File: src/rtl/keypad_scan_bcd.sv
// keypad_scan_bcd: 4x4 matrix keypad scanner with debounce and a two-digit display bus.
// One column is driven low per slot. A row seen low on a slot tick is debounced,
// then emitted. BCD_disp carries {previous code, newest code}.
// Optional feature: define KEY_AUTOREPEAT_EN to re-emit a held key every REPEAT_TICKS ticks.
//
// state    | meaning
// SCAN     | stepping columns, looking for exactly one closed row
// DEBOUNCE | column frozen, candidate must match on consecutive ticks
// HOLD     | key accepted, waiting for a debounced release
`timescale 1ns/1ps
module keypad_scan_bcd #(
  parameter int SCAN_CNTMAX  = 49_999,
  parameter int DEB_TICKS    = 20,
  parameter int REPEAT_TICKS = 500
) (
  input  logic       clk_50M,
  input  logic       rst,
  input  logic [3:0] key_row,
  output logic [3:0] key_col,
  output logic       key_valid,
  output logic [3:0] key_code,
  output logic [7:0] BCD_disp
);

  localparam int SLOT_W = $clog2(SCAN_CNTMAX + 1);
  localparam int DEB_W  = $clog2(DEB_TICKS + 1);

  typedef enum logic [1:0] {SCAN, DEBOUNCE, HOLD} state_t;

  state_t            state, state_next;
  logic [3:0]        row_meta, row_sync;
  logic [SLOT_W-1:0] slot_cnt;
  logic              tick;
  logic [1:0]        col_idx, col_next;
  logic [1:0]        cand_row, cand_next;
  logic [DEB_W-1:0]  deb_cnt, deb_next;
  logic [DEB_W-1:0]  rel_cnt, rel_next;
  logic              one_low;
  logic [1:0]        row_idx;
  logic [3:0]        cand_pat;
  logic              emit;
  logic [3:0]        emit_code;

`ifdef KEY_AUTOREPEAT_EN
  localparam int REP_W = $clog2(REPEAT_TICKS);
  logic [REP_W-1:0] rep_cnt, rep_next;
`endif

  assign tick     = (slot_cnt == SLOT_W'(SCAN_CNTMAX));
  assign key_col  = ~(4'b0001 << col_idx);
  assign cand_pat = ~(4'b0001 << cand_row);

  // Two-flop synchronizer for the asynchronous row inputs (idle high).
  always_ff @(posedge clk_50M or posedge rst) begin
    if (rst) begin
      row_meta <= 4'hF;
      row_sync <= 4'hF;
    end else begin
      row_meta <= key_row;
      row_sync <= row_meta;
    end
  end

  // Slot counter; the tick marks the last cycle of each column slot.
  always_ff @(posedge clk_50M or posedge rst) begin
    if (rst)       slot_cnt <= '0;
    else if (tick) slot_cnt <= '0;
    else           slot_cnt <= slot_cnt + 1'b1;
  end

  // Decode a single closed row; zero or several closed rows are treated as no key.
  always_comb begin
    one_low = 1'b0;
    row_idx = 2'd0;
    unique case (~row_sync)
      4'b0001: begin one_low = 1'b1; row_idx = 2'd0; end
      4'b0010: begin one_low = 1'b1; row_idx = 2'd1; end
      4'b0100: begin one_low = 1'b1; row_idx = 2'd2; end
      4'b1000: begin one_low = 1'b1; row_idx = 2'd3; end
      default: begin one_low = 1'b0; row_idx = 2'd0; end
    endcase
  end

  // Next-state logic; everything advances only on a slot tick.
  always_comb begin
    state_next = state;
    col_next   = col_idx;
    cand_next  = cand_row;
    deb_next   = deb_cnt;
    rel_next   = rel_cnt;
    emit       = 1'b0;
    emit_code  = {cand_row, col_idx};
`ifdef KEY_AUTOREPEAT_EN
    rep_next   = rep_cnt;
`endif
    if (tick) begin
      unique case (state)
        SCAN: begin
          if (one_low) begin
            cand_next  = row_idx;
            deb_next   = DEB_W'(1);
            state_next = DEBOUNCE;
          end else begin
            col_next = col_idx + 2'd1;
          end
        end
        DEBOUNCE: begin
          if (row_sync == cand_pat) begin
            if (deb_cnt == DEB_W'(DEB_TICKS)) begin
              emit       = 1'b1;
              rel_next   = '0;
              state_next = HOLD;
`ifdef KEY_AUTOREPEAT_EN
              rep_next   = '0;
`endif
            end else begin
              deb_next = deb_cnt + 1'b1;
            end
          end else begin
            col_next   = col_idx + 2'd1;
            state_next = SCAN;
          end
        end
        HOLD: begin
          if (row_sync == 4'hF) begin
`ifdef KEY_AUTOREPEAT_EN
            rep_next = '0;
`endif
            if (rel_cnt == DEB_W'(DEB_TICKS)) begin
              rel_next   = '0;
              col_next   = col_idx + 2'd1;
              state_next = SCAN;
            end else begin
              rel_next = rel_cnt + 1'b1;
            end
          end else begin
            rel_next = '0;
`ifdef KEY_AUTOREPEAT_EN
            if (rep_cnt == REP_W'(REPEAT_TICKS - 1)) begin
              emit     = 1'b1;
              rep_next = '0;
            end else begin
              rep_next = rep_cnt + 1'b1;
            end
`endif
          end
        end
        default: state_next = SCAN;
      endcase
    end
  end

  // State and counter registers.
  always_ff @(posedge clk_50M or posedge rst) begin
    if (rst) begin
      state    <= SCAN;
      col_idx  <= 2'd0;
      cand_row <= 2'd0;
      deb_cnt  <= '0;
      rel_cnt  <= '0;
    end else begin
      state    <= state_next;
      col_idx  <= col_next;
      cand_row <= cand_next;
      deb_cnt  <= deb_next;
      rel_cnt  <= rel_next;
    end
  end

`ifdef KEY_AUTOREPEAT_EN
  // Auto-repeat tick counter while the key stays closed.
  always_ff @(posedge clk_50M or posedge rst) begin
    if (rst) rep_cnt <= '0;
    else     rep_cnt <= rep_next;
  end
`endif

  // Output registers: pulse, latched code and the shifting display bus.
  always_ff @(posedge clk_50M or posedge rst) begin
    if (rst) begin
      key_valid <= 1'b0;
      key_code  <= 4'h0;
      BCD_disp  <= 8'h00;
    end else begin
      key_valid <= emit;
      if (emit) begin
        key_code <= emit_code;
        BCD_disp <= {BCD_disp[3:0], emit_code};
      end
    end
  end

endmodule

File: config.mk
export PLATFORM = ihp-sg13g2
export DESIGN_NAME = keypad_scan_bcd
export DESIGN_NICKNAME = d
export VERILOG_FILES = /design/src/rtl/keypad_scan_bcd.sv
export SDC_FILE = /design/constraint.sdc
export NUM_CORES = 1
export LEC_CHECK = 0
export BUFFER_PORTS_ARGS = -buffer_cell sg13g2_buf_2
export CORE_MARGIN = 20
export CORE_UTILIZATION = 30
export DETAILED_ROUTE_END_ITERATION = 7
export GPL_TIMING_DRIVEN = 0
export HOLD_SLACK_MARGIN = 0.02
export PLACE_DENSITY = 0.44
export SLEW_MARGIN = 20
export SYNTH_ARGS = -nofsm -noshare
export SYNTH_HDL_FRONTEND = slang
export SYNTH_SLANG_ARGS = --single-unit
File: constraint.sdc
create_clock -name clk_50M -period 2.1 [get_ports clk_50M]
set_clock_uncertainty 0.15 [all_clocks]
set_input_delay 0.21 -clock clk_50M [delete_from_list [all_inputs] [get_ports clk_50M]]
set_output_delay 0.21 -clock clk_50M [all_outputs]
set_load 0.03 [all_outputs]
==> impl_summary.txt, run 1 <==
----------------------------------------------------
[Global routing]
  GRT overflow ... 0
  Number of global-route vias before repair ... 1,977
  Maximum number of pins on one net before global-route repair ... 9
  Wire length of the first global-routing pass ... 12.50 mm
  Number of antenna violations at the first check in global routing ... 0
  Gr usage total ... 0.04240

[Logic synthesis]
  Cell taking the most area after synthesis ... dfrbpq_1
  Top area cells in the synthesized netlist ... dfrbpq_1 (54%), xnor2_1 (4.9%), mux2_1 (4.9%)
  Count of warnings emitted by yosys ... 1
  Register area share after synthesis ... 0.5352
  Share of synthesized area spent on multiplexers ... 0.04855
  Post-synthesis share of cell area spent on xor and xnor gates ... 0.06149
  Post-synthesis simple-gate area fraction ... 0.2205
  Syn Nets ... 264
  Synth top cells by count ... dfrbpq_1 (49), nand2_1 (24), inv_1 (19), o21ai_1 (19), nor2_1 (16)
  Top cell type's share of synthesized area ... 0.5352
  Compound-Gate Fraction of Synth Area ... 0.08694
  Total of flip-flops plus latches after synthesis ... between 40 and 50
  Mapped Area ... roughly 4500 sq um
  Cell with the most instances after synthesis ... dfrbpq_1
  Mapped Avg Cell Area ... roughly 17 sq um
  Instance count of the mapped netlist ... roughly 260
  Number of unique standard cell types used by synthesis ... 31
  Combinational family with the most area after synthesis ... simple AND/OR/NAND/NOR gates
  Dominant register cell in the synthesized netlist ... dfrbpq_1

[Clocking]
  Resized Gates After CTS ... 0
  TritonCTS buffer count ... 9
  Clock-pin slew on the worst setup and hold paths ... 0.05 ns
  Clk buf depth ... 2
  Master cell of the clock root buffer ... buf_4
  TritonCTS clock tree ... done
  Number of clock sinks ... about 50
  H-tree levels ... 3
  Source-to-sink clock delay at the later pin of the worst-skew pair ... about 0.24 ns

[Timing]
  Shortest period the worst path allows ... ~1.9 ns
  Maximum clock frequency ... 521.8 MHz
  Fin crit share ... 0.9126
  Setup repair after global routing missed its margin ... false
  Worst hold slack ... approximately 0.047 ns
  Setup Viol. Count Final ... 0
  Pins over their fanout limit ... 0
  Normalized max-slew margin ... 0.8567
  Worst setup margin ... 0.1836 ns
  Max-slew violation total from the final report ... 0
  Setup TNS Final ... 0 ns
  Least-Margin Pin Slew ... about 0.36 ns
  Final hold violations ... 0

[Power]
  Combinational power share ... 0.026
  Maximum vdd ir drop ... between 0.003 and 0.004 V
  Lkg Pwr ... around 600 nW
  Net switching power ... 0.2473 mW
  Cell Int Power ... ~1.4 mW
  Share of power burned in the clock network ... 0.230
  Power per cell area ... ~340 nW/um^2
  Switching part of the total ... 0.1468
  Part of the power in registers ... 0.745

[Die]
  Initial standard-cell utilization of the core ... 0.3139
  Core Region ... 14,290 sq um
  Die H ... between 150 and 200 um
  Die Outline Area ... 26,330 sq um
  Width of the die ... 162.3 um
  Top-level port count ... 23
  Site row count ... 31
  Count of inserted tapcells ... 0

[Route]
  WL/cell ... approximately 25 um
  Average vias per placed instance ... roughly 6.0
  Final routed DRC violation total ... 0
  Via total after detailed routing ... approximately 1,900
  First-iteration detailed-routing DRC count ... around 130
  Remaining antenna violation count ... 0
  First-pass detailed-route iteration total ... 4
  Routed Wire Length ... between 7 and 8 mm

[Place]
  Detailed placement HPWL ... around 5.7 mm
  Routability cong. ... roughly 0.48
  Number of input and output port buffers inserted ... 22
  Worst slack after detailed placement ... between 0.2 and 0.25 ns

[Cells and area]
  Post-Route Utilization ... 0.3514
  Number of diodes added for antenna fixing ... 0
  Final net count ... 315
  Area growth from synthesis to layout ... 11.93%
  Ratio of cells with drive above 1 in the final layout ... 0.1242

[Critical path]
  Critical path arrival ... 1.89 ns
  Critical-path maximum fanout ... 8
  Required @ worst endpoint ... 2.07 ns
  Critical Setup Path Class ... flop to flop
  CP Capture Type ... flop
  Critical Path Source Type ... flop

[Flow run]
  Max-capacitance violation count ... 0

[Status]
  Run status ... finished, final reports clean

[Hold path]
  Hold Crit Class ... flop to flop

----------------------------------------------------
[critical path, stage by stage, from the launching register on]
cell and delay (ns):
dfrbpq_1 0.17, buf_2 0.09, buf_1 0.15, nor4_1 0.19, o21ai_1 0.18, a21oi_1 0.21, and3_1 0.17, buf_2 0.08
buf_1 0.21, mux2_1 0.21
[logic make-up (layout without fill, tap and decap cells)]
family	count (synthesis)	count (layout)
compound gates	39	39
xor+xnor	19	19
buf+inv	31	87
flops	49	49
mux	12	12
simple gates	108	108
[cell usage in the layout, fill, tap and decap left out, types with 12 or more instances in the layout]
cell type	netlist	final
o21ai_1	19	19
nor2_1	16	16
nand2b_1	15	15
mux2_1	12	12
nand3_1	13	13
inv_1	19	26
dfrbpq_1	49	49
buf_2	3	25
xnor2_1	15	15
buf_1	8	22
nand2_1	24	24
[power by group through the flow]
stage               Sequential [mW]  Clock (mW)  Combinational, mW
finish                         1.25       0.387             0.0433
global route                   1.25       0.439             0.0483
CTS                            1.25       0.408             0.0440
detailed placement             1.27           0             0.0393
global placement               1.27           0             0.0346
floorplan                      1.27           0             0.0248
[registers in the layout, summed over array words and instances (netlist names), 2 cells and up]
register,cells
BCD_disp,5
cand_row,2
col_idx,2
deb_cnt,5
key_code,3
rel_cnt,5
row_meta,4
row_sync,4
slot_cnt,16
state,2
[metal layers]
layer	global-route usage	routed length [um]	vias up
Metal2	0.1054	4130	843
Metal1	-	-	1023
Metal3	0.06855	3500	23
Metal5	0	0	-
Metal4	0	102	0
[worst paths after layout]
path | start | endpoint | slack, ns | cells past startpoint
max in group asynchronous | rst | BCD_disp[6] | 0.93 | 5
worst max register to register | row_sync[3] | BCD_disp[3] | 0.18 | 9
min in group asynchronous | rst | rel_cnt[4] | 0.10 | 2
worst max-delay path | row_sync[3] | BCD_disp[3] | 0.18 | 9
worst min-delay path | row_meta[1] | row_sync[1] | 0.05 | 0
worst min register to register | row_meta[1] | row_sync[1] | 0.05 | 0
[per-stage QoR]
| step | instances | cell area, sq um | power, mW |
|---|---|---|---|
| 5_1_grt | 314 | 5020 | 1.740 |
| 2_1_floorplan | 258 | 4485 | 1.296 |
| 3_3_place_gp | 280 | 4685 | 1.308 |
| 6_report | 314 | 5020 | 1.684 |
| 3_5_place_dp | 294 | 4786 | 1.311 |
| 4_1_cts | 314 | 5020 | 1.705 |
[cell type report]
class                      count  area [sq um]
buffer                        12         108.9
clock buffer                   9         130.6
clock inverter                 7         38.10
fill                         921          9266
inverter                      19         103.4
multi-input combinational    178          1872
sequential                    49          2400
timing repair buffer          40         366.5
[what timing repair did]
action / CTS / global route
hold endpoints to repair: 4 / 0
hold buffers: 4 / 0
setup buffers: 0 / 0
Power figures use the tool's default switching activity.
==> inputs of run 2 (changes only) <==
Settings changed: CELL_PAD_IN_SITES_DETAIL_PLACEMENT set to 1, CELL_PAD_IN_SITES_GLOBAL_PLACEMENT set to 1, PLACE_DENSITY 0.44 to 0.53.
==> run 2 against run 1 <==
  * Sequential share of layout area unchanged
  * Register-to-register slack better by 0.04 ns
  * Largest power group unchanged
  * Clock-buffer cell count unchanged
==> impl_summary.txt, run 2 (synthesis results as in run 1) <==
----------------------------------------------------
[Status]
  Run status ... finished, final reports clean (unchanged)

[Critical path]
  Largest delay share family, worst path ... buffers and inverters (unchanged)
  Critical Path Max Stage Delay ... 0.21 ns (about the same)
  Critical path arrival ... 1.85 ns (was 1.89 ns)
  Critical Setup Path Class ... flop to flop (unchanged)
  CP Capture Type ... flop (unchanged)
  Required @ worst endpoint ... 2.07 ns (about the same)
  Critical-path maximum fanout ... 8 (unchanged)
  Cell chain of the critical path ... buf_2 > buf_1 > nor4_1 > o21ai_1 > a21oi_1 > and3_1 > buf_2 > buf_1 > mux2_1 (unchanged)
  Slowest-stage cell, CP ... a21oi_1 (unchanged)
  Buf+Inv Stages, Crit Path ... 4 (unchanged)
  Critical Path Source Type ... flop (unchanged)

[Timing]
  Setup TNS Final ... 0 ns (unchanged)
  Final hold violations ... 0 (unchanged)
  Setup Viol. Count Final ... 0 (unchanged)
  Pins over their fanout limit ... 0 (unchanged)
  Max-slew violation total from the final report ... 0 (unchanged)
  Worst hold slack ... 0.04886 ns (was 0.04677 ns)
  Fin crit share ... 0.8945 (was 0.9126)
  Setup repair after global routing missed its margin ... false (unchanged)
  Normalized max-slew margin ... 0.8513 (was 0.8567)
  Shortest period the worst path allows ... 1.878 ns (was 1.916 ns)
  Least-Margin Pin Slew ... 0.3728 ns (was 0.3593 ns)
  Maximum clock frequency ... 532.4 MHz (was 521.8 MHz)

[Route]
  Remaining antenna violation count ... 0 (unchanged)
  First-pass detailed-route iteration total ... 4 (unchanged)
  First-iteration detailed-routing DRC count ... 32 (was 129)
  Routed Wire Length ... 7.844 mm (was 7.734 mm)
  Final routed DRC violation total ... 0 (unchanged)
  Average vias per placed instance ... 6.127 (was 6.016)
  WL/cell ... 24.98 um (was 24.63 um)
  Via total after detailed routing ... 1,924 (was 1,889)

[Die]
  Die H ... 162.3 um (unchanged)
  Width of the die ... 162.3 um (unchanged)
  Die Outline Area ... 26,330 sq um (unchanged)
  Site row count ... 31 (unchanged)
  Count of inserted tapcells ... 0 (unchanged)
  Top-level port count ... 23 (unchanged)
  Initial standard-cell utilization of the core ... 0.3139 (unchanged)
  Core Region ... 14,290 sq um (unchanged)

[Power]
  Total power ... 1.689 mW (was 1.684 mW)
  Net switching power ... 0.2527 mW (was 0.2473 mW)
  Combinational power share ... 0.026 (about the same)
  Lkg Pwr ... 569.7 nW (was 598.2 nW)
  Part of the power in registers ... 0.742 (was 0.745)
  Share of power burned in the clock network ... 0.233 (was 0.230)
  Cell Int Power ... 1.436 mW (about the same)
  Power per cell area ... 336.5 nW/um^2 (was 335.4 nW/um^2)
  Switching part of the total ... 0.1496 (was 0.1468)
  Maximum vdd ir drop ... 0.003535 V (was 0.003199 V)

[Global routing]
  Gr usage total ... 0.04493 (was 0.04240)
  Wire length of the first global-routing pass ... 13.41 mm (was 12.50 mm)
  Maximum number of pins on one net before global-route repair ... 9 (unchanged)
  Number of antenna violations at the first check in global routing ... 0 (unchanged)
  Number of global-route vias before repair ... 2,187 (was 1,977)
  GRT overflow ... 0 (unchanged)

[Clocking]
  Clk buf depth ... 2 (unchanged)
  TritonCTS buffer count ... 9 (unchanged)
  Resized Gates After CTS ... 0 (unchanged)
  TritonCTS clock tree ... done (unchanged)
  Clock-pin slew on the worst setup and hold paths ... 0.06 ns (was 0.05 ns)
  Number of clock sinks ... 49 (unchanged)
  Source-to-sink clock delay at the later pin of the worst-skew pair ... 0.24 ns (about the same)
  H-tree levels ... 3 (unchanged)
  Master cell of the clock root buffer ... buf_4 (unchanged)

[Flow run]
  Max-capacitance violation count ... 0 (unchanged)

[Cells and area]
  Area of all sequential standard cells ... 2400 sq um (unchanged)
  Flip-flop count of the largest register after layout ... 16 (unchanged)
  Area growth from synthesis to layout ... 11.93% (unchanged)
  Number of diodes added for antenna fixing ... 0 (unchanged)
  Final net count ... 315 (unchanged)
  Final standard cell area without fillers ... 5020 sq um (unchanged)
  Ratio of cells with drive above 1 in the final layout ... 0.1242 (unchanged)
  Multi-input logic area ... 1872 sq um (unchanged)
  FILL cells ... 1,032 (was 921)
  Largest register by flop count ... slot_cnt (unchanged)
  Most common library cell in the layout ignoring fill and taps ... dfrbpq_1 (unchanged)
  Most used cells in the layout excluding fill and tap cells ... dfrbpq_1 (49), inv_1 (26), buf_2 (25) (unchanged)

[Place]
  Number of input and output port buffers inserted ... 22 (unchanged)
  Routability cong. ... 0.4875 (was 0.4820)
  Post-DP Area ... 4786 sq um (unchanged)
  Detailed placement HPWL ... 5.761 mm (was 5.674 mm)

[Hold path]
  Hold Crit Class ... flop to flop (unchanged)

----------------------------------------------------
==> run 2: cell type report <==
class,count,share of cell area
clock inverters,7,0.007589
multi-input cells,178,0.3730
clock buffers,9,0.02602
repair buffers,40,0.07300
plain buffers,12,0.02168
inverters,19,0.02060
flip-flops and latches,49,0.4781
==> run 2: metal layers <==
| metal | wire length [um] | GRT usage | vias up |
|---|---|---|---|
| Metal3 | 3836 | 0.07971 | 8 |
| Metal5 | 0 | 0 | - |
| Metal1 | - | - | 1022 |
| Metal4 | 38 | 0 | 0 |
| Metal2 | 3969 | 0.1024 | 894 |
==> run 2: power groups by stage <==
stage / clock network, mW / logic (mW) / registers, mW
final: 0.393 / 0.0433 / 1.25
after global placement: 0 / 0.0355 / 1.27
after detailed placement: 0 / 0.0397 / 1.27
after global routing: 0.451 / 0.0496 / 1.25
after floorplan: 0 / 0.0248 / 1.27
after CTS: 0.411 / 0.0444 / 1.25
==> run 2: worst paths after layout <==
check	from	end	slack [ns]	depth (start not counted)
min in group asynchronous	rst	slot_cnt[3]	0.21	3
max in group asynchronous	rst	BCD_disp[7]	1.03	5
worst min-delay path	row_meta[0]	row_sync[0]	0.05	0
worst max register to register	row_sync[3]	key_code[1]	0.22	9
worst max-delay path	row_sync[3]	key_code[1]	0.22	9
worst min register to register	row_meta[0]	row_sync[0]	0.05	0
==> run 2: through the flow <==
| stage | util | setup slack (ns) | std cells |
|---|---|---|---|
| 3_5_place_dp | 0.3350 | 0.2129 | 294 |
| 2_1_floorplan | - | 0.6215 | 258 |
| 4_1_cts | 0.3514 | 0.1935 | 314 |
| 5_1_grt | 0.3514 | 0.02888 | 314 |
| 3_3_place_gp | 0.3279 | 0.1883 | 280 |
| 6_report | 0.3514 | 0.2216 | 314 |
==> run 2: worst reg2reg max path: stages, from the launching register on <==
cell      delay, ns
dfrbpq_1       0.18
buf_2          0.08
buf_1          0.14
nor4_1         0.18
o21ai_1        0.16
a21oi_1        0.21
and3_1         0.17
buf_2          0.08
buf_1          0.21
mux2_1         0.21
==> run 2: repair_timing <==
| item | in CTS | in global routing |
|---|---|---|
| setup buffers | 0 | 0 |
| hold buffers | 4 | 0 |
| endpoints found under the hold margin | 4 | 0 |
==> inputs of run 3 (changes only) <==
Settings changed: BUFFER_PORTS_ARGS -buffer_cell sg13g2_buf_2 to not set, DONT_BUFFER_PORTS set to 1, PLACE_DENSITY 0.53 to 0.5.
==> run 3 against run 2 <==
  * Clock-buffer cell count stayed put
  * Global-route usage fell by 0.072 points
  * Critical endpoint is now slot_cnt[15]
  * Total power shrank 0.23%
  * Via count down 5.6%
  * Sequential share of layout area up 1.9 points
  * Maximum frequency is 1.5% higher
  * Sequential cell count unchanged
  * Largest power group unchanged
  * Register-to-register slack better by 0.03 ns
==> impl_summary.txt, run 3 (synthesis results as in run 1) <==
----------------------------------------------------
[Status]
  Run status ... finished, final reports clean (unchanged)

[Clocking]
  H-tree levels ... 3 (unchanged)
  TritonCTS clock tree ... done (unchanged)
  Clock-pin slew on the worst setup and hold paths ... 0.05 ns (was 0.06 ns)
  Master cell of the clock root buffer ... buf_4 (unchanged)
  TritonCTS buffer count ... 9 (unchanged)
  Number of clock sinks ... 49 (unchanged)
  CTS Hold Buffers Added ... 4 (unchanged)
  Clk buf depth ... 2 (unchanged)
  Postcts setup bufs ... 0 (unchanged)
  Source-to-sink clock delay at the later pin of the worst-skew pair ... 0.24 ns (about the same)
  Resized Gates After CTS ... 0 (unchanged)

[Die]
  Width of the die ... 162.3 um (unchanged)
  Initial standard-cell utilization of the core ... 0.3139 (unchanged)
  Die H ... 162.3 um (unchanged)
  Site row count ... 31 (unchanged)
  Core Region ... 14,290 sq um (unchanged)
  Count of inserted tapcells ... 0 (unchanged)
  Top-level port count ... 23 (unchanged)
  Die Outline Area ... 26,330 sq um (unchanged)

[Global routing]
  Number of antenna violations at the first check in global routing ... 0 (unchanged)
  GRT overflow ... 0 (unchanged)
  Maximum number of pins on one net before global-route repair ... 9 (unchanged)
  Gr usage total ... 0.04422 (was 0.04493)
  Wire length of the first global-routing pass ... 12.98 mm (was 13.41 mm)
  Number of global-route vias before repair ... 2,008 (was 2,187)

[Cells and area]
  Most used cells in the layout excluding fill and tap cells ... dfrbpq_1 (49), inv_1 (26), nand2_1 (24) (was dfrbpq_1 (49), inv_1 (26), buf_2 (25))
  Area growth from synthesis to layout ... 7.646% (was 11.93%)
  Final net count ... 294 (was 315)
  Post-Route Utilization ... 0.3379 (was 0.3514)
  Most common library cell in the layout ignoring fill and taps ... dfrbpq_1 (unchanged)
  Flip-flop count of the largest register after layout ... 16 (unchanged)
  Ratio of cells with drive above 1 in the final layout ... 0.05802 (was 0.1242)
  Number of diodes added for antenna fixing ... 0 (unchanged)
  Largest register by flop count ... slot_cnt (unchanged)

[Timing]
  Pins over their fanout limit ... 0 (unchanged)
  Fin crit share ... 0.8809 (was 0.8945)
  Setup TNS Final ... 0 ns (unchanged)
  Least-Margin Pin Slew ... 0.3902 ns (was 0.3728 ns)
  Max-slew violation total from the final report ... 0 (unchanged)
  Setup Viol. Count Final ... 0 (unchanged)
  Setup repair after global routing missed its margin ... false (unchanged)
  Shortest period the worst path allows ... 1.850 ns (was 1.878 ns)
  Final hold violations ... 0 (unchanged)
  Normalized max-slew margin ... 0.8444 (was 0.8513)
  Worst hold slack ... 0.04441 ns (was 0.04886 ns)
  Maximum clock frequency ... 540.6 MHz (was 532.4 MHz)

[Route]
  Average vias per placed instance ... 6.201 (was 6.127)
  First-iteration detailed-routing DRC count ... 54 (was 32)
  Routed Wire Length ... 7.807 mm (was 7.844 mm)
  Remaining antenna violation count ... 0 (unchanged)
  WL/cell ... 26.65 um (was 24.98 um)
  Via total after detailed routing ... 1,817 (was 1,924)
  Final routed DRC violation total ... 0 (unchanged)
  First-pass detailed-route iteration total ... 4 (unchanged)

[Critical path]
  Critical Path Max Stage Delay ... 0.30 ns (was 0.21 ns)
  Critical Path Source Type ... flop (unchanged)
  Cell chain of the critical path ... and4_1 > buf_8 > buf_1 > nand4_1 > nor3_2 > and4_1 > nand2_2 > mux2_1 (was buf_2 > buf_1 > nor4_1 > o21ai_1 > a21oi_1 > and3_1 > buf_2 > buf_1 > mux2_1)
  Slowest-stage cell, CP ... nand4_1 (was a21oi_1)
  Cell occurring most often along the worst timing path ... and4_1
  R2r setup slk ... 0.25 ns (was 0.22 ns)
  Critical Setup Path Class ... flop to flop (unchanged)
  Largest delay share family, worst path ... simple AND/OR/NAND/NOR gates (was buffers and inverters)
  Required @ worst endpoint ... 2.07 ns (about the same)
  Critical-path maximum fanout ... 8 (unchanged)
  CP Capture Type ... flop (unchanged)
  Buf+Inv Stages, Crit Path ... 2 (was 4)
  Critical path arrival ... 1.82 ns (was 1.85 ns)

[Power]
  Power per cell area ... 349.1 nW/um^2 (was 336.5 nW/um^2)
  Maximum vdd ir drop ... 0.003311 V (was 0.003535 V)
  Lkg Pwr ... 583.8 nW (was 569.7 nW)
  Total power ... 1.685 mW (was 1.689 mW)

[Hold path]
  Hold Crit Class ... flop to flop (unchanged)

[Place]
  Number of input and output port buffers inserted ... 0 (was 22)
  Detailed placement HPWL ... 5.764 mm (was 5.761 mm)
  Routability cong. ... 0.4895 (was 0.4875)

[Flow run]
  Max-capacitance violation count ... 0 (unchanged)

----------------------------------------------------
run 3: cell types whose count changed in the layout (fill, tap and decap cells not counted), sizes merged:
| cell | previous run | this run |
|---|---|---|
| buf | 57 | 36 |
run 3: metal layers:
layer	track usage	routed length, um
Metal2	0.1068	3925
Metal3	0.07387	3852
Metal4	0	28
Metal5	0	0
run 3: cell type report:
type,count,area (sq um)
fill,1011,9458
inverter,19,103.4
clock inverter,7,38.10
buffer,12,108.9
clock buffer,9,130.6
multi-input combinational,178,1872
sequential,49,2400
timing repair buffer,19,174.2
run 3: worst paths after layout:
kind | start | end | depth (start not counted)
max in group asynchronous | rst | cand_row[1] | 4
max reg2reg | slot_cnt[0] | slot_cnt[15] | 8
min | row_meta[2] | row_sync[2] | 0
max | slot_cnt[0] | slot_cnt[15] | 8
min reg2reg | row_meta[2] | row_sync[2] | 0
min in group asynchronous | rst | slot_cnt[7] | 2
run 3: metrics by stage:
step | setup WS (ns) | cell area, sq um | instances
after floorplan | 0.6215 | 4485 | 258
after global placement | 0.2303 | 4485 | 258
after detailed placement | 0.2396 | 4594 | 273
after CTS | 0.2126 | 4828 | 293
after global routing | 0.04240 | 4828 | 293
final | 0.2502 | 4828 | 293
run 3: power breakdown:
group,switching (mW),internal [mW]
Clock,0.223,0.168
Combinational,0.0252,0.0154
Sequential,0.00285,1.25
run 3: worst register-to-register path: cells and delay by family (launching register included):
kind / cells / stage delay (ns)
buf+inv: 2 / 0.24
simple gates: 5 / 0.99
flops: 1 / 0.23
mux: 1 / 0.13
